==> config.mk <==
export PLATFORM = asap7
export DESIGN_NAME = rf_wb_sched
export DESIGN_NICKNAME = d
export VERILOG_FILES = /design/src/rtl/rf_wb_sched.sv
export SDC_FILE = /design/constraint.sdc
export NUM_CORES = 1
export LEC_CHECK = 0
export ABC_AREA = 1
export BUFFER_PORTS_ARGS = -buffer_cell BUFx2_ASAP7_75t_R
export CORE_MARGIN = 1
export CORE_UTILIZATION = 47
export CORNER = BC
export CTS_CLUSTER_DIAMETER = 5
export DETAILED_ROUTE_END_ITERATION = 16
export PLACE_DENSITY = 0.75
export SLEW_MARGIN = 15
export SYNTH_ARGS = -nofsm -noshare
export SYNTH_HDL_FRONTEND = slang
export SYNTH_SLANG_ARGS = --single-unit
==> constraint.sdc <==
# times in ps, capacitances in fF
create_clock -name Clk -period 250 [get_ports Clk]
set_input_delay 25 -clock Clk [delete_from_list [all_inputs] [get_ports Clk]]
set_output_delay 25 -clock Clk [all_outputs]
set_load 5 [all_outputs]
==> src/rtl/rf_wb_sched.sv <==
// rf_wb_sched: write-port scheduler and long-latency scoreboard for the
// pipeline register file. The in-order writeback always wins the single
// write port; long-unit results take the port on free cycles. Registers
// with outstanding long writes are tracked so that decode stalls on RAW/WAW.
// Optional: define RF_WB_SKID_EN to add a one-entry skid buffer that lets
// the long unit hand off a result even while the pipeline owns the port.
module rf_wb_sched #(
    parameter int PEND_MAX = 4
) (
    input  logic        Clk,
    input  logic        Rst,
    input  logic        Run,
    input  logic        IssueValid,
    input  logic [4:0]  IssueRs,
    input  logic [4:0]  IssueRt,
    input  logic        IssueUseRs,
    input  logic        IssueUseRt,
    input  logic [4:0]  IssueRw,
    input  logic        IssueWr,
    input  logic        IssueLong,
    output logic        Stall,
    input  logic        PipeWr,
    input  logic [4:0]  PipeRw,
    input  logic [31:0] PipeBusW,
    input  logic        LongValid,
    input  logic [4:0]  LongRw,
    input  logic [31:0] LongData,
    output logic        LongReady,
    output logic        RegWr,
    output logic [4:0]  Rw,
    output logic [31:0] busW
);

    localparam int CW = $clog2(PEND_MAX + 1);

    logic [31:1]   r_pend;
    logic [CW-1:0] r_cnt;

    logic [31:0]   w_pendVec;
    logic          w_raw;
    logic          w_waw;
    logic          w_full;
    logic          w_accept;
    logic          w_longInc;
    logic          w_longFire;
    logic          w_commit;
    logic [4:0]    w_commitAddr;
    logic [31:0]   w_commitData;
    logic          w_commitErr;
    logic [CW-1:0] w_cntNext;
    logic [31:1]   w_pendNext;

    // Register 0 is never pending; a zero LSB lets any 5-bit address index directly.
    assign w_pendVec = {r_pend, 1'b0};

    assign w_raw  = (IssueUseRs & w_pendVec[IssueRs]) | (IssueUseRt & w_pendVec[IssueRt]);
    assign w_waw  = IssueWr & w_pendVec[IssueRw];
    assign w_full = IssueLong & IssueWr & (r_cnt == CW'(PEND_MAX));

    // Hazards look only at registered state, so a commit frees the issue one cycle later.
    assign Stall     = ~Run | (IssueValid & (w_raw | w_waw | w_full));
    assign w_accept  = IssueValid & ~Stall & Run;
    assign w_longInc = w_accept & IssueLong & IssueWr;

`ifdef RF_WB_SKID_EN
    logic        r_bufFull;
    logic [4:0]  r_bufAddr;
    logic [31:0] r_bufData;
    logic        w_capture;
    logic        w_drain;

    // A full buffer blocks the long unit, which also keeps the drain cycle to one long write.
    assign LongReady    = Run & ~r_bufFull;
    assign w_longFire   = LongValid & LongReady;
    assign w_capture    = w_longFire & PipeWr;
    assign w_drain      = Run & r_bufFull & ~PipeWr;
    assign w_commit     = w_drain | (w_longFire & ~PipeWr);
    assign w_commitAddr = r_bufFull ? r_bufAddr : LongRw;
    assign w_commitData = r_bufFull ? r_bufData : LongData;

    // Skid entry: filled when the pipeline holds the port, emptied on the first free cycle.
    always_ff @(posedge Clk or posedge Rst) begin
        if (Rst) begin
            r_bufFull <= 1'b0;
            r_bufAddr <= 5'd0;
            r_bufData <= 32'd0;
        end else if (w_capture) begin
            r_bufFull <= 1'b1;
            r_bufAddr <= LongRw;
            r_bufData <= LongData;
        end else if (w_drain) begin
            r_bufFull <= 1'b0;
        end
    end
`else
    // Without a buffer the long unit simply waits for a cycle the pipeline leaves free.
    assign LongReady    = Run & ~PipeWr;
    assign w_longFire   = LongValid & LongReady;
    assign w_commit     = w_longFire;
    assign w_commitAddr = LongRw;
    assign w_commitData = LongData;
`endif

    // Committing to an idle register or with nothing outstanding is a protocol error.
    assign w_commitErr = w_commit &
                         (((w_commitAddr != 5'd0) & ~w_pendVec[w_commitAddr]) | (r_cnt == '0));

    // Write port mux: pipeline first, long source second; address 0 is never written.
    always_comb begin
        RegWr = 1'b0;
        Rw    = 5'd0;
        busW  = 32'd0;
        if (Run) begin
            if (PipeWr) begin
                Rw    = PipeRw;
                busW  = PipeBusW;
                RegWr = (PipeRw != 5'd0);
            end else if (w_commit) begin
                Rw    = w_commitAddr;
                busW  = w_commitData;
                RegWr = (w_commitAddr != 5'd0);
            end
        end
    end

    // Outstanding count: issue adds, commit removes, never wrapping below zero.
    always_comb begin
        w_cntNext = r_cnt;
        if (w_longInc) begin
            w_cntNext = w_cntNext + CW'(1);
        end
        if (w_commit && (r_cnt != '0)) begin
            w_cntNext = w_cntNext - CW'(1);
        end
    end

    // Pending bits: clear on a clean commit, set on a long issue; WAW keeps them disjoint.
    always_comb begin
        w_pendNext = r_pend;
        for (int i = 1; i < 32; i++) begin
            if (w_commit && !w_commitErr && (w_commitAddr == 5'(i))) begin
                w_pendNext[i] = 1'b0;
            end
            if (w_longInc && (IssueRw == 5'(i))) begin
                w_pendNext[i] = 1'b1;
            end
        end
    end

    // Scoreboard state is frozen while Run is low and flushed by reset.
    always_ff @(posedge Clk or posedge Rst) begin
        if (Rst) begin
            r_pend <= '0;
            r_cnt  <= '0;
        end else if (Run) begin
            r_pend <= w_pendNext;
            r_cnt  <= w_cntNext;
        end
    end

`ifndef SYNTHESIS
    logic sticky_err;

    // Sticky record of any bad commit, for inspection in simulation.
    always_ff @(posedge Clk or posedge Rst) begin
        if (Rst) begin
            sticky_err <= 1'b0;
        end else if (Run && w_commitErr) begin
            sticky_err <= 1'b1;
        end
    end
`endif

endmodule

==> asap7_excerpts/config.mk <==
# Excerpt of asap7/config.mk
# The design's config.mk overrides what is set with ?=.
export DONT_USE_CELLS          = *x1p*_ASAP7* *xp*_ASAP7*
export DONT_USE_CELLS          += SDF* ICG*
export MIN_ROUTING_LAYER       ?= M2
export MIN_CLK_ROUTING_LAYER   ?= M4
export MAX_ROUTING_LAYER       ?= M7
==> asap7_excerpts/tech.lef <==
# Excerpt of asap7/lef/asap7_tech_1x_201209.lef
LAYER M2
  TYPE ROUTING ;
  DIRECTION HORIZONTAL ;
  WIDTH 0.018 ;
  PITCH 0.045 0.036 ;
END M2
LAYER M3
  TYPE ROUTING ;
  DIRECTION VERTICAL ;
  PITCH 0.036 ;
  WIDTH 0.018 ;
END M3
LAYER M4
  TYPE ROUTING ;
  DIRECTION HORIZONTAL ;
  PITCH 0.048 ;
  WIDTH 0.024 ;
END M4
LAYER M5
  TYPE ROUTING ;
  DIRECTION VERTICAL ;
  PITCH 0.048 ;
  WIDTH 0.024 ;
END M5
LAYER M6
  TYPE ROUTING ;
  DIRECTION HORIZONTAL ;
  PITCH 0.064 ;
  WIDTH 0.032 ;
END M6
LAYER M7
  TYPE ROUTING ;
  DIRECTION VERTICAL ;
  PITCH 0.064 ;
  WIDTH 0.032 ;
  TYPE ROUTING ;
  DIRECTION VERTICAL ;
END M7
# Excerpt of asap7/lef/asap7sc7p5t_28_R_1x_220121a.lef
SITE asap7sc7p5t
  CLASS CORE ;
  SIZE 0.054 BY 0.270 ;
END asap7sc7p5t
==> asap7_excerpts/setRC.tcl <==
# Excerpt of asap7/setRC.tcl
# Resistance in kohm and capacitance in fF, per um of wire. Final timing uses extracted values instead.
set_layer_rc -layer M2 -resistance 4.62311E-02 -capacitance 1.84542E-01
set_layer_rc -layer M3 -resistance 3.63251E-02 -capacitance 1.53955E-01
set_layer_rc -layer M4 -resistance 2.03083E-02 -capacitance 1.89434E-01
set_layer_rc -layer M5 -resistance 1.93005E-02 -capacitance 1.71593E-01
set_layer_rc -layer M6 -resistance 1.18619E-02 -capacitance 1.76146E-01
set_layer_rc -layer M7 -resistance 1.25311E-02 -capacitance 1.47030E-01
set_wire_rc -signal -resistance 3.23151E-02 -capacitance 1.73323E-01
set_wire_rc -clock -resistance 5.13971E-02 -capacitance 1.44549E-01
==> asap7_excerpts/cells.lib <==
/* Parts of the Liberty data used for synthesis and timing (excerpt, values as in the source).
   Cells: for some kinds of gate, the type with the most total area after synthesis of the first
   run. Some cells of the worst setup path after synthesis of the first run are included. Some of
   that path's arcs have their delay table, in full. All files have the units and conditions of the
   first. Other cells, attributes and tables are omitted. */
/* asap7/lib/NLDM/asap7sc7p5t_AO_RVT_FF_nldm_211120.lib.gz */
library (asap7sc7p5t_AO_RVT_FF_nldm_211120) {
  delay_model : table_lookup;
  capacitive_load_unit (1,ff);
  leakage_power_unit : "1pW";
  time_unit : "1ps";
  voltage_unit : "1V";
  nom_temperature : 0;
  nom_voltage : 0.77;
  operating_conditions (PVT_0P77V_0C) {
    process : 1;
    temperature : 0;
    voltage : 0.77;
  }
  cell (AOI21x1_ASAP7_75t_R) {
    area : 0.11664;
    leakage_power () {
      value : 80.7926;
    }
    pin (Y) {
      direction : output;
      function : "(!A1 * !B) + (!A2 * !B)";
    }
    pin (A1) {
      direction : input;
      capacitance : 1.23979;
    }
    pin (A2) {
      direction : input;
      capacitance : 1.08977;
    }
    pin (B) {
      direction : input;
      capacitance : 1.24162;
    }
  }
}
/* asap7/lib/NLDM/asap7sc7p5t_INVBUF_RVT_FF_nldm_220122.lib.gz */
library (asap7sc7p5t_INVBUF_RVT_FF_nldm_211120) {
  lu_table_template (delay_template_7x7_x1) {
    variable_1 : input_net_transition;
    variable_2 : total_output_net_capacitance;
  }
  cell (INVx4_ASAP7_75t_R) {
    area : 0.08748;
    pin (Y) {
      direction : output;
      function : "!A";
      timing () {
        related_pin : "A";
        timing_sense : negative_unate;
        timing_type : combinational;
        cell_fall (delay_template_7x7_x1) {
          index_1 ("5, 10, 20, 40, 80, 160, 320");
          index_2 ("2.88, 5.76, 11.52, 23.04, 46.08, 92.16, 184.32");
          values ( \
            "4.56909, 6.31053, 9.6692, 16.4272, 29.8841, 56.7932, 110.66", \
            "5.67323, 7.83062, 11.2904, 18.0819, 31.5197, 58.4424, 112.362", \
            "7.1301, 9.94438, 14.2799, 21.2275, 34.5798, 61.6014, 115.509", \
            "8.92144, 12.7233, 18.5092, 27.2137, 41.056, 68.0348, 121.801", \
            "11.0377, 16.0549, 23.7121, 35.4565, 53.0595, 80.7491, 134.192", \
            "13.2269, 19.9638, 30.1492, 45.7458, 69.2429, 104.854, 160.627", \
            "14.8096, 23.8453, 37.647, 58.6585, 90.0325, 136.844, 208.009" \
          );
        }
      }
    }
    pin (A) {
      direction : input;
      capacitance : 2.5933;
    }
  }
}
/* asap7/lib/NLDM/asap7sc7p5t_OA_RVT_FF_nldm_211120.lib.gz */
library (asap7sc7p5t_OA_RVT_FF_nldm_211120) {
  lu_table_template (delay_template_7x7_x1) {
    variable_1 : input_net_transition;
    variable_2 : total_output_net_capacitance;
  }
  cell (OAI21x1_ASAP7_75t_R) {
    area : 0.11664;
    leakage_power () {
      value : 91.5746;
    }
    pin (Y) {
      direction : output;
      function : "(!A1 * !A2) + (!B)";
      timing () {
        related_pin : "A2";
        timing_sense : negative_unate;
        timing_type : combinational;
        cell_fall (delay_template_7x7_x1) {
          index_1 ("5, 10, 20, 40, 80, 160, 320");
          index_2 ("0.72, 1.44, 2.88, 5.76, 11.52, 23.04, 46.08");
          values ( \
            "6.1407, 7.62529, 10.5357, 16.291, 27.7669, 50.6991, 96.5487", \
            "7.03989, 8.62288, 11.5487, 17.3292, 28.7951, 51.7664, 97.5718", \
            "8.36556, 10.1542, 13.3661, 19.3591, 30.8321, 53.7934, 99.5353", \
            "10.1684, 12.3779, 16.1787, 22.8269, 34.9538, 57.8568, 103.512", \
            "12.2802, 15.118, 19.957, 28.0669, 41.8763, 65.9036, 111.606", \
            "14.4928, 18.3007, 24.6923, 35.2034, 52.0272, 79.6169, 127.832", \
            "16.2646, 21.3055, 29.7408, 43.5864, 65.4117, 99.0525, 155.253" \
          );
        }
      }
    }
    pin (A1) {
      direction : input;
      capacitance : 1.23921;
    }
    pin (A2) {
      direction : input;
      capacitance : 1.07892;
    }
    pin (B) {
      direction : input;
      capacitance : 1.37889;
    }
  }
}
/* asap7/lib/NLDM/asap7sc7p5t_SIMPLE_RVT_FF_nldm_211120.lib.gz */
library (asap7sc7p5t_SIMPLE_RVT_FF_nldm_250407) {
  cell (AND2x2_ASAP7_75t_R) {
    area : 0.08748;
    cell_leakage_power : 91.3895;
    leakage_power () {
      value : 91.3895;
    }
    pin (Y) {
      direction : output;
      function : "(A * B)";
    }
    pin (A) {
      direction : input;
      capacitance : 0.565527;
    }
    pin (B) {
      direction : input;
      capacitance : 0.577011;
    }
  }
  cell (NAND2x1_ASAP7_75t_R) {
    area : 0.08748;
    cell_leakage_power : 73.0228;
    leakage_power () {
      value : 73.0228;
    }
    pin (Y) {
      direction : output;
      function : "(!A) + (!B)";
    }
    pin (A) {
      direction : input;
      capacitance : 1.07898;
    }
    pin (B) {
      direction : input;
      capacitance : 1.08055;
    }
  }
}
/* asap7/lib/NLDM/asap7sc7p5t_SEQ_RVT_FF_nldm_220123.lib */
library (asap7sc7p5t_SEQ_RVT_FF_nldm_220123) {
  cell (DFFASRHQNx1_ASAP7_75t_R) {
    area : 0.37908;
    leakage_power () {
      value : 190.671;
    }
    pin (QN) {
      direction : output;
      function : "IQN";
    }
    pin (CLK) {
      direction : input;
      capacitance : 0.503152;
    }
    pin (D) {
      direction : input;
      capacitance : 0.623429;
    }
    pin (RESETN) {
      direction : input;
      capacitance : 0.802909;
    }
    pin (SETN) {
      direction : input;
      capacitance : 1.16446;
    }
    ff (IQN,IQNN) {
      clear : "!SETN";
      clocked_on : "CLK";
      next_state : "!D";
      preset : "!RESETN";
    }
  }
}
======== Word level (Yosys, flattened, before mapping) ========
Index checks and enable logic that the tools add are counted.
word-level totals
  flip-flop bits (word level) ............. 34
  latch bits .............................. 0
  memory bits (writable) .................. 0
  bits in read-only memories .............. 0
  input port bits ......................... 99
  logic and storage cells ................. 336
  memories ................................ 0
cells by class
  add/subtract/negate cells ............... 2
  $mul .................................... 0
  div/mod/pow operators ................... 0
  $lt $le $gt $ge ......................... 4
  equality and inequality tests ........... 63
  shift operators ......................... 0
  muxes and demuxes ....................... 81
  bitwise logic cells ..................... 23
  reduce and logical (&&, ||, !) cells .... 131
operators by type and width
  operator                                             number
  == test 5 bit (second input constant)                32
  2-to-1 mux 32 bit                                    3
  == test 5 x 4 -> 1 bit (second input constant)       16
  2-to-1 mux 1 bit                                     69
  logical AND 1 bit                                    64
  AND reduction 2 bit                                  31
  nonzero test 2 bit                                   31
  == test 5 x 3 -> 1 bit (second input constant)       8
  < comparator 5 x 6 -> 1 bit (second input constant)  4
  binary-select mux 1 bit (select 5 bit)               4
  == test 5 x 2 -> 1 bit (second input constant)       4
  2-to-1 mux 5 bit                                     3
  AND 1 bit                                            14
  == test 5 x 1 -> 1 bit (second input constant)       2
  nonzero test 5 bit                                   2
  2-to-1 mux 3 bit                                     2
  OR 1 bit                                             5
  inverter 1 bit                                       4
  adder 3 x 1 -> 3 bit (second input constant)         1
  == test 3 bit (second input constant)                1
  logical NOT 3 bit                                    1
  nonzero test 3 bit                                   1
  subtractor 3 x 1 -> 3 bit (second input constant)    1
  logical NOT 1 bit                                    1

======== Logic depth before layout (Yosys ltp) ========
Gate-level depths: netlist of the first run.
  depth after elaboration ................. 16
  gate-level depth with buffers ........... 17
  mapped depth without buffers ............ 15

======== Worst setup path before layout of the first run ========
Ideal clock, no wire load.
  path kind ............................... register -> register
  start point ............................. register r_pend[1] (netlist bit)
  end point ............................... register r_cnt[2]
  arrival ................................. 230.4 ps
  path slack .............................. 4.5 ps
  stages on the path, launching flop included .. 13
  buffers on the path ..................... 0
  path through ............................ DFFASRHQNx1 INVx1 AND3x1 OAI21x1 NAND3x1 OAI21x1 OAI21x1 OAI21x1 NAND3x2 INVx4 NAND2x1 XOR2x1 XOR2x1
between the ends
  word-level cells in the longest chain between the ends .. 16
  elaborated cells between the ends (all ways) .. 22
  those cells by class .................... 1 x add/sub; 8 x mux; 13 x bitwise
ends and longest elaborated chain
  element                                 line  RTL
  start: declaration                      36    logic [31:1] r_pend;
  start signal: assignment                156   r_pend <= w_pendNext;
  binary-select mux 1 bit (select 5 bit)  56    assign w_raw = (IssueUseRs & w_pendVec[IssueRs]) | (IssueUseRt & w_pendVec[IssueRt]);
  2-to-1 mux 1 bit (implied by the code)  56
  AND 1 bit                               56
  OR 1 bit                                56
  OR 1 bit * (2 in a row)                 61    assign Stall = ~Run | (IssueValid & (w_raw | w_waw | w_full));
  AND 1 bit *                             61
  OR 1 bit *                              61
  inverter 1 bit *                        62    assign w_accept = IssueValid & ~Stall & Run;
  AND 1 bit * (2 in a row)                62
  AND 1 bit * (2 in a row)                63    assign w_longInc = w_accept & IssueLong & IssueWr;
  2-to-1 mux 3 bit *                      129   if (w_longInc) begin
  subtractor 3 x 1 -> 3 bit               133   w_cntNext = w_cntNext - CW'(1);
  2-to-1 mux 3 bit *                      132   if (w_commit && (r_cnt != '0)) begin
  end signal: assignment                  157   r_cnt <= w_cntNext;
  end: declaration                        37    logic [CW-1:0] r_cnt;
Every way passes the cells marked *; elsewhere a longest branch is shown, timed or not. The select of a mux whose other input is x is not followed.
A chain may end at the register's enable or synchronous reset.

======== Final worst setup path of the first run ========
  start point ............................. register r_pend[20] (netlist bit)
  end point ............................... output Stall
between the ends
  word-level cells in the longest chain between the ends .. 8
  elaborated cells between the ends (all ways) .. 14
  those cells by class .................... 6 x mux; 8 x bitwise
ends and longest elaborated chain
  element                                 line  RTL
  binary-select mux 1 bit (select 5 bit)  56
  2-to-1 mux 1 bit (implied by the code)  56
  AND 1 bit                               56
  OR 1 bit                                56
  OR 1 bit * (2 in a row)                 61
  AND 1 bit *                             61
  OR 1 bit *                              61
  end: declaration                        21    output logic Stall,
Marked as above.

======== The excerpt's cells in the synthesized netlist of the first run ========
cells by type
  cell type         number  area of all instances (um^2)
  OAI21x1           116     13.530
  DFFASRHQNx1       34      12.889
  AOI21x1           59      6.882
  NAND2x1           76      6.648
  AND2x2            55      4.811
  INVx4             2       0.175
  other types (31)  293     27.075
  all cells         635     72.011

======== Cell delays on the worst setup path before layout of the first run ========
Ideal clock, no wire load.
launch
  path kind ............................... register -> register
  clock arrival at the launching flip-flop .. 0.0 ps
arcs
  cell type    arc        transitions   input transition (ps)  load (fF)  cell delay (ps)
  DFFASRHQNx1  CLK -> QN  rise -> fall  0.0                    3.13       46.1
  INVx1        A -> Y     fall -> rise  28.0                   5.05       24.4
  AND3x1       A -> Y     rise -> rise  35.0                   1.24       24.3
  OAI21x1      A1 -> Y    rise -> fall  12.7                   2.33       10.5
  NAND3x1      C -> Y     fall -> rise  22.6                   1.08       17.7
  OAI21x1      A2 -> Y    rise -> fall  19.2                   1.08       9.1
  OAI21x1      A2 -> Y    fall -> rise  11.3                   1.24       10.4
  OAI21x1      A1 -> Y    rise -> fall  15.4                   2.89       12.2
  NAND3x2      A -> Y     fall -> rise  17.8                   6.02       18.2
  INVx4        A -> Y     rise -> fall  29.9                   5.52       11.1
  NAND2x1      B -> Y     fall -> rise  13.6                   1.70       11.7
  XOR2x1       A -> Y     rise -> rise  17.0                   1.70       18.8
  XOR2x1       B -> Y     rise -> rise  17.7                   0.62       16.0
at the end point
  arrival ................................. 230.4 ps
  required time ........................... 234.9 ps
  path slack .............................. 4.5 ps

==> flow_summary_export.csv, run 1 <==
group,metric,value,unit
run_status,outcome,"finished, violations left",
run_status,violations,"hold timing, setup timing",
critical_path,path_common_cell,"NAND2x1",
critical_path,path_max_fanout,3,
route,routedWlPerCell,2.12,um
die,fp.coreArea,150,um^2
critical_path,critPathLaunchType,"flop",
global_route,grt_pass1_vias,6645,
synth,synth_common_cells,"OAI21x1, INVx1, NAND2x1",
timing,period_minus_slack,275,ps
timing,drv_slew,0,
finish,multiInputGateArea,52.1,um^2
placed_design,post-place-cells,959,
route,drtAntennaViolNets,0,
synth,synth_area_leader_cell,"OAI21x1",
clock_network,cts_root_buffer,"BUFx4",
critical_path,crit_chain,"INVx1 > NAND2x1 > OAI21x1 > OAI21x1 > NAND2x2 > NOR2x1 > NAND2x1 > AOI21x1 > NAND2x1 > AOI21x1 > BUFx3 > INVx2 > BUFx6f",
timing,finalSetupViolCount,27,
placed_design,place_congestion,0.687,
critical_path,path_class,"reg2out",
synth,syn_inst,635,
route,viasPerCell,7.12,
critical_path,arrival,250,ps
synth,ys.flop_type,"DFFASRHQNx1",
route,first_iter_violations,154,
global_route,grtUsageTotal,12.0,%
synth,ys_seq_area_share,17.9,%
timing,fmax,3.63,GHz
min_path,hold_class,"in2async",
placed_design,io_buffers,138,
critical_path,crit_slowest_cell,"DFFASRHQNx1",
critical_path,end_kind,"output pin",
timing,hold_ws,-2.79,ps
synth,synth_cell_types,37,
die,start_util,48.1,%
timing,hold_violations,2,
power,p_leak,57.3,nW
clock_network,clkTransAtPathRegs,17,ps
route,routed_wl,2080,um
timing,worst_slew_pin_slew,108,ps
timing,setup_ws,-25.5,ps
route,drtPass1Iterations,4,
timing,fin_worst_skew,2.50,ps
clock_network,clock_latency,42,ps
clock_network,cts_tree,"done",
synth,yosysTopAreaCellShare,18.8,%
finish,final_cells,979,
synth,synthArstFlopShare,100,%
die,die_y,14.4,um
clock_network,cts_hold_buf,0,
synth,ys_ff_latch,34,
finish,fill_cells,743,
timing,rsz0062_at_grt,"true",
synth,synth_area_leaders,"OAI21x1, DFFASRHQNx1, AOI21x1",
placed_design,dpl.hpwl,1730,um
global_route,grt-ovfl-total,0,
die,io_pins,139,
clock_network,cts.sinks,34,
die,rows,45,
critical_path,crit_path_max_incr_delay,52,ps
synth,avgSynthCellArea,0.113,um^2
synth,synth.most_common_cell,"OAI21x1",
placed_design,dp_slack,-6.20,ps
route,via_count,6967,
die,die_w,14.4,um
synth,ys_warn_count,1,
power,power_density,8980,nW/um^2
global_route,grt_first_pass_wirelength,3250,um
timing,slew_headroom,66.2,%
finish,ff_latch_area,12.9,um^2
flow_run,drv_cap,0,
clock_network,htreeDepth,2,
die,die_area,207,um^2
timing,fin_crit_sh,110,%
route,drc,0,
critical_path,crit_required,225,ps
power,peakVddDrop,0.00313,V
finish,area.growth.synth_to_final,32.8,%
synth,netlist_area,72.0,um^2
finish,drive_gt1_share,40.5,%
global_route,grt_max_degree,39,
finish,final_nets,987,
finish,num_antenna_cells,0,
clock_network,ctsLongestPathBuffers,2,
clock_network,numCtsBuffers,5,
## kinds of logic after synthesis
family,share of synthesized area [%]
other cells,0.0607
simple gates,29.8
compound gates,40.1
flops,17.9
buf+inv,11.3
xor+xnor,0.931
## report_power, final
| group | switching, mW | leakage [nW] | internal (mW) |
|---|---|---|---|
| clock | 0.0782 | 0.826 | 0.0951 |
| sequential | 0.0278 | 3.56 | 0.169 |
| combinational | 0.279 | 52.9 | 0.210 |
| total | 0.385 | 57.3 | 0.474 |
## final cells by class
type / instances / area share [%]
clock buffers: 7 / 0.961
clock inverters: 1 / 0.0915
inverters: 88 / 4.50
multi-input cells: 471 / 54.4
flip-flops and latches: 34 / 13.5
well taps: 90 / 2.74
tie cells: 34 / 1.56
repair buffers: 254 / 22.2
## per-layer routing
layer,wire [um],vias up,track usage [%]
M5,79,2,2.59
M3,1030,597,25.4
M2,658,3676,25.0
M1,-,2605,-
M7,0,-,0
M4,303,87,4.96
M6,0,0,0
## cells in the final DEF, fill, tap and decap left out, drive strengths merged
cell type,Yosys,routed
AND2,55,55
AND3,3,3
AND4,1,1
AO21,13,13
AO22,10,10
AO221,4,4
AO32,34,34
AOI21,59,59
AOI22,2,2
AOI221,2,2
BUF,41,261
DFFASRHQN,34,34
INV,88,89
NAND2,81,81
NAND3,19,19
NOR2,58,58
NOR3,1,1
OA21,3,3
OAI21,116,116
OAI22,3,3
OR2,1,1
OR3,1,1
OR5,1,1
TIEHI,1,34
XNOR2,1,1
XOR2,3,3
## metrics by stage
stage               power [mW]  utilization (%)  cell area, um^2  TNS (ps)  hold WS, ps
finish                   0.859             63.9             95.6      -112        -2.79
floorplan                0.534                -             73.5         0         38.2
detailed placement       0.668             61.6             92.1     -10.0         49.8
global placement         0.662             61.6             92.1     -3.87         49.5
global route             0.882             63.9             95.6      -249         3.03
CTS                      0.845             62.8             93.9     -36.7         7.72
## final timing paths
path / start / end / slack [ps] / cells past startpoint
worst max register to register: r_pend[13] / r_cnt[2] / -11 / 14
worst max-delay path: r_pend[20] / Stall / -25 / 13
max in group asynchronous: Rst / r_pend[28] / 218 / 3
min in group Clk: IssueRw[4] / r_pend[27] / 22 / 4
worst min register to register: r_pend[16] / r_pend[16] / 50 / 1
worst min-delay path: Rst / r_pend[3] / -3 / 3
## worst max-delay path, delay by kind of cell, from the launching register on
| kind | cells | cell delay, ps |
|---|---|---|
| buffers and inverters | 4 | 53 |
| flip-flops | 1 | 52 |
| AND/OR/NAND/NOR | 5 | 53 |
| AO/OA/AOI/OAI | 4 | 46 |
## sequential cells by signal, summed over array words and instances (netlist names)
signal,count
r_cnt,3
r_pend,31
## timing repair
action | in CTS | in global routing
setup buffers | 7 | 4
gates cloned | 0 | 1
resized for setup | 8 | 19
setup endpoints to repair | 2 | 35
pin swaps | 15 | 23
Power figures use the tool's default switching activity.
==> run 2: changes to the inputs <==
- CELL_PAD_IN_SITES_DETAIL_PLACEMENT: default -> 1
- CELL_PAD_IN_SITES_GLOBAL_PLACEMENT: default -> 2
- CORE_UTILIZATION: 47 -> 31
- PLACE_DENSITY: 0.75 -> default
- PLACE_DENSITY_LB_ADDON: default -> 0.1
==> run 2 against run 1 <==
Net effect:
- the flow still finishes with violations (hold timing, setup timing)
- sequential power barely moved
- cell count is 4.6% higher
- utilization down 21 points
- wire length is 18% higher
- global-route usage down 2.0 points
- clock skew up 1.3 ps
- first-iteration DRC count is 17% lower
- clock-buffer cell count unchanged
- via count is 2.1% lower
- worst hold slack better by 1.2 ps
==> flow_summary_export.csv, run 2 (same netlist as run 1, synthesis figures left out) <==
group,metric,value,unit
run_status,outcome,"finished, violations left",
run_status,violations,"hold timing, setup timing",
finish,final_cell_mix,"BUFx2, OAI21x1, BUFx3, NAND2x1, INVx1",
route,dr_wl_m4,204,um
critical_path,end_kind,"output pin",
route,via_count,6819,
critical_path,crit_required,225,ps
timing,worst_slew_pin_slew,96.6,ps
global_route,grt-ovfl-total,0,
clock_network,cts_hold_buf,0,
clock_network,numCtsBuffers,5,
clock_network,ctsLongestPathBuffers,2,
route,routed_wl,2450,um
clock_network,clock_latency,43,ps
timing,period_minus_slack,281,ps
clock_network,cts_root_buffer,"BUFx4",
clock_network,cts_tree,"done",
critical_path,path_class,"reg2out",
power,p_leak,59.2,nW
route,routedWlPerCell,2.39,um
timing,hold_ws,-1.63,ps
finish,largest_register_ffs,31,
timing,hold_violations,3,
critical_path,r2r-start,"r_pend[31]",
critical_path,r2r_cells,15,
global_route,grtUsageTotal,9.97,%
power,power_density,8960,nW/um^2
route,drtAntennaViolNets,0,
power,peakVddDrop,0.00279,V
flow_run,drv_cap,0,
timing,rsz0062_at_grt,"true",
timing,slew_headroom,69.8,%
finish,fill_cells,1631,
finish,area.growth.synth_to_final,35.5,%
placed_design,dpl.hpwl,2100,um
finish,largestRegisters,"r_pend x31, r_cnt x3",
timing,drv_slew,0,
die,rows,56,
critical_path,arrival,256,ps
route,wirelength_m2,916,um
clock_network,cts.sinks,34,
route,top_layer,"M7",
global_route,grt_first_pass_wirelength,3760,um
critical_path,reg2reg_to,"r_cnt[2]",
timing,fin_crit_sh,112,%
die,die_w,17.2,um
placed_design,place_congestion,0.600,
route,route.m3.wl,1210,um
die,start_util,31.4,%
timing,fmax,3.56,GHz
critical_path,path_max_fanout,2,
min_path,hold_class,"in2async",
route,drtPass1Iterations,4,
finish,drive_gt1_share,40.6,%
route,drc,0,
die,fp.coreArea,229,um^2
timing,setup_ws,-31.2,ps
die,die_area,297,um^2
clock_network,clkTransAtPathRegs,20,ps
global_route,grt_pass1_vias,6891,
die,die_y,17.2,um
placed_design,io_buffers,138,
die,io_pins,139,
timing,fin_worst_skew,3.80,ps
power,p_total,0.874,mW
critical_path,regToRegSetupSlack,-11,ps
finish,regMostFlops,"r_pend",
finish,num_antenna_cells,0,
critical_path,critPathLaunchType,"flop",
route,viasPerCell,6.66,
global_route,grt_max_degree,39,
finish,final_nets,1010,
clock_network,htreeDepth,2,
route,first_iter_violations,128,
timing,finalSetupViolCount,35,
finish,mostFrequentLayoutCell,"BUFx2",
-- run 2: changes by cell type in the layout (fill, tap and decap cells not counted), moves of 4 or more --
cell	delta
NAND3x2	-7
INVx2	-4
INVx1	+4
BUFx3	+16
BUFx6f	+7
NAND3x1	+7
-- run 2: metrics by stage --
stage / instance area, um^2 / utilization, % / TNS [ps] / std cells / worst slack [ps]
after floorplan: 73.5 / - / 0 / 668 / 4.51
after global placement: 95.2 / 41.5 / -80.4 / 1005 / -9.74
after detailed placement: 95.2 / 41.5 / -125 / 1005 / -11.2
after CTS: 97.0 / 42.3 / -151 / 1019 / -34.5
after global routing: 97.6 / 42.5 / -602 / 1024 / -41.1
final: 97.6 / 42.5 / -278 / 1024 / -31.2
-- run 2: where the power goes --
part           switching (mW)  internal, mW
Sequential             0.0293         0.169
Clock                  0.0802        0.0952
Combinational           0.280         0.221
Total                   0.390         0.485
-- run 2: repair_timing --
item                                    4_1_cts  5_1_grt
resized for setup                            11        6
endpoints found under the setup margin       12       35
setup buffers                                 4        5
cloned                                        2        0
pin swaps                                    24       16
hold endpoints to repair                      0        0
-- run 2: layout make-up --
type | count | area (um^2) | share of cell area [%]
multi-input combinational | 471 | 51.0 | 52.3
timing repair buffer | 277 | 23.7 | 24.3
sequential | 34 | 12.9 | 13.2
inverter | 88 | 4.24 | 4.35
tap | 112 | 3.27 | 3.35
tie | 34 | 1.49 | 1.52
clock buffer | 7 | 0.919 | 0.941
clock inverter | 1 | 0.0875 | 0.0896
-- run 2: worst max-delay path, stage by stage, from the launching register on --
cell         delay (ps)
DFFASRHQNx1          52
BUFx6f               19
AOI21x1               9
AOI21x1              10
AND2x2               19
OAI21x1              10
NOR2x1                9
NOR2x1               10
NOR2x1               15
NAND2x1              13
AOI21x1               9
BUFx3                15
INVx2                 5
BUFx6f               13
-- run 2: worst max path at each step --
stage / depth (start not counted) / endpoint / slack, ps / startpoint
floorplan: 12 / r_cnt[2] / 5 / r_pend[1]
global placement: 16 / r_cnt[2] / -10 / IssueRt[0]
detailed placement: 16 / r_cnt[2] / -11 / IssueRt[0]
CTS: 14 / Stall / -35 / r_pend[31]
global route: 13 / Stall / -41 / r_pend[31]
finish: 13 / Stall / -31 / r_pend[31]
-- run 2: routing by layer --
metal	global-route usage, %	up-vias
M4	3.02	84
M2	21.7	3726
M6	0	2
M7	0	-
M1	-	2657
M5	2.81	2
M3	20.8	348
==> run 3: changes to the inputs <==
- CELL_PAD_IN_SITES_DETAIL_PLACEMENT: 1 -> default
- CELL_PAD_IN_SITES_GLOBAL_PLACEMENT: 2 -> default
- CORE_UTILIZATION: 31 -> 40
- PLACE_DENSITY: default -> 0.66
- PLACE_DENSITY_LB_ADDON: 0.1 -> default
- SETUP_SLACK_MARGIN: default -> 15.0
- SLEW_MARGIN: 15 -> default
==> run 3 against run 2 <==
Net effect:
- the flow finishes with violations (setup timing)
- worst hold slack better by 5.2 ps
- combinational power down 5.2%
- worst setup slack better by 16 ps
- sequential power about the same
- critical path depth down 2
- fmax up 6.2%
- global-route usage about the same
- die area down 20%
- clock power down 4%
- highest routed layer is now M5
==> flow_summary_export.csv, run 3 (same netlist as run 1, synthesis figures left out) <==
group,metric,value,unit
run_status,outcome,"finished, violations left",
run_status,violations,"setup timing",
finish,largestRegisters,"r_pend x31, r_cnt x3",
critical_path,critPathLaunchType,"flop",
min_path,hold_class,"in2async",
finish,final_area,94.4,um^2
finish,final_cell_mix,"BUFx2, OAI21x1, BUFx3, NAND2x1, INVx1",
global_route,grt_first_pass_wirelength,3110,um
timing,worst_slew_pin_slew,93.3,ps
route,drc,0,
critical_path,crit_required,225,ps
die,fp.coreArea,176,um^2
die,die_w,15.4,um
route,viasPerCell,6.74,
route,routedWlPerCell,2.03,um
route,via_count,6596,
finish,fill_cells,1023,
clock_network,numCtsBuffers,5,
power,p_total,0.841,mW
timing,finalSetupViolCount,15,
die,die_y,15.4,um
clock_network,clock_latency,42,ps
finish,largest_register_ffs,31,
power,power_density,8910,nW/um^2
placed_design,dpl.hpwl,1670,um
timing,hold_violations,0,
clock_network,cts.sinks,34,
timing,rsz0062_at_grt,"true",
die,rows,49,
timing,hold_ws,3.57,ps
critical_path,path_max_fanout,3,
critical_path,end_kind,"output pin",
route,drtPass1Iterations,4,
placed_design,post-place-cells,961,
placed_design,place_congestion,0.620,
timing,fin_worst_skew,3.60,ps
finish,final_nets,979,
finish,num_antenna_cells,0,
timing,period_minus_slack,265,ps
die,start_util,40.8,%
clock_network,ctsLongestPathBuffers,2,
global_route,grt_max_degree,39,
clock_network,clkTransAtPathRegs,15,ps
timing,fin_setup_tns,-39.0,ps
flow_run,drv_cap,0,
finish,area.growth.synth_to_final,31.1,%
power,p_leak,56.2,nW
clock_network,cts_hold_buf,0,
route,routed_wl,1990,um
global_route,grt_pass1_vias,6096,
die,io_pins,139,
timing,fmax,3.78,GHz
finish,final_cells,979,
global_route,grtUsageTotal,9.98,%
timing,slew_headroom,70.8,%
clock_network,htreeDepth,2,
timing,setup_ws,-14.7,ps
global_route,grt-ovfl-total,0,
die,die_area,238,um^2
clock_network,cts_tree,"done",
placed_design,io_buffers,138,
power,peakVddDrop,0.00265,V
finish,drive_gt1_share,39.7,%
timing,drv_slew,0,
critical_path,r2r_cells,14,
placed_design,postPlaceCellArea,92.3,um^2
finish,regMostFlops,"r_pend",
critical_path,arrival,240,ps
route,first_iter_violations,226,
route,drtAntennaViolNets,0,
critical_path,path_class,"reg2out",
finish,mostFrequentLayoutCell,"BUFx2",
timing,fin_crit_sh,106,%
clock_network,cts_root_buffer,"BUFx4",
run 3: repair_timing:
action | in CTS | in global routing
resized for setup | 11 | 0
cloned | 1 | 0
setup buffers | 6 | 3
pin swaps | 22 | 9
endpoints found under the hold margin | 0 | 0
setup endpoints to repair | 35 | 35
run 3: final timing paths:
kind | from | end | slack (ps)
worst max-delay path | r_pend[19] | Stall | -15
worst min-delay path | Rst | r_pend[19] | 4
worst max register to register | r_pend[11] | r_cnt[2] | -3
worst min register to register | r_pend[31] | r_pend[31] | 55
max in group asynchronous | Rst | r_pend[31] | 219
min in group Clk | LongRw[4] | r_pend[16] | 13
run 3: per-layer routing:
layer  GRT usage [%]  vias up  wire length [um]
M2              22.3     3515               735
M4              3.90       58               250
M3              20.2      427               943
M5              1.97        0                56
M1                 -     2596                 -
M6                 0        0                 0
M7                 0        -                 0
run 3: power breakdown:
part / internal [mW] / switching (mW)
sequential: 0.169 / 0.0286
combinational: 0.206 / 0.270
clock: 0.0976 / 0.0701
total: 0.472 / 0.368
run 3: through the flow:
| stage | setup WS (ps) | util [%] |
|---|---|---|
| global route | -26.7 | 53.5 |
| detailed placement | -8.92 | 52.3 |
| floorplan | 12.1 | - |
| finish | -14.7 | 53.5 |
| global placement | -7.12 | 52.3 |
| CTS | -17.0 | 53.3 |
run 3: critical path, cell delays in order, from the launching register on:
cell	delay, ps
DFFASRHQNx1	54
AO21x1	24
AOI21x1	14
NOR2x1	13
NOR2x1	10
NOR2x1	10
NOR2x1	10
NOR2x1	13
NAND2x1	11
AOI21x1	10
INVx1	8
BUFx3	17
run 3: final cells by class:
class | instances | area (um^2) | share of cell area, %
clock buffer | 8 | 0.991 | 1.05
multi-input combinational | 471 | 51.1 | 54.1
sequential | 34 | 12.9 | 13.7
tie | 34 | 1.49 | 1.58
inverter | 88 | 4.39 | 4.65
timing repair buffer | 246 | 20.7 | 21.9
tap | 98 | 2.86 | 3.03
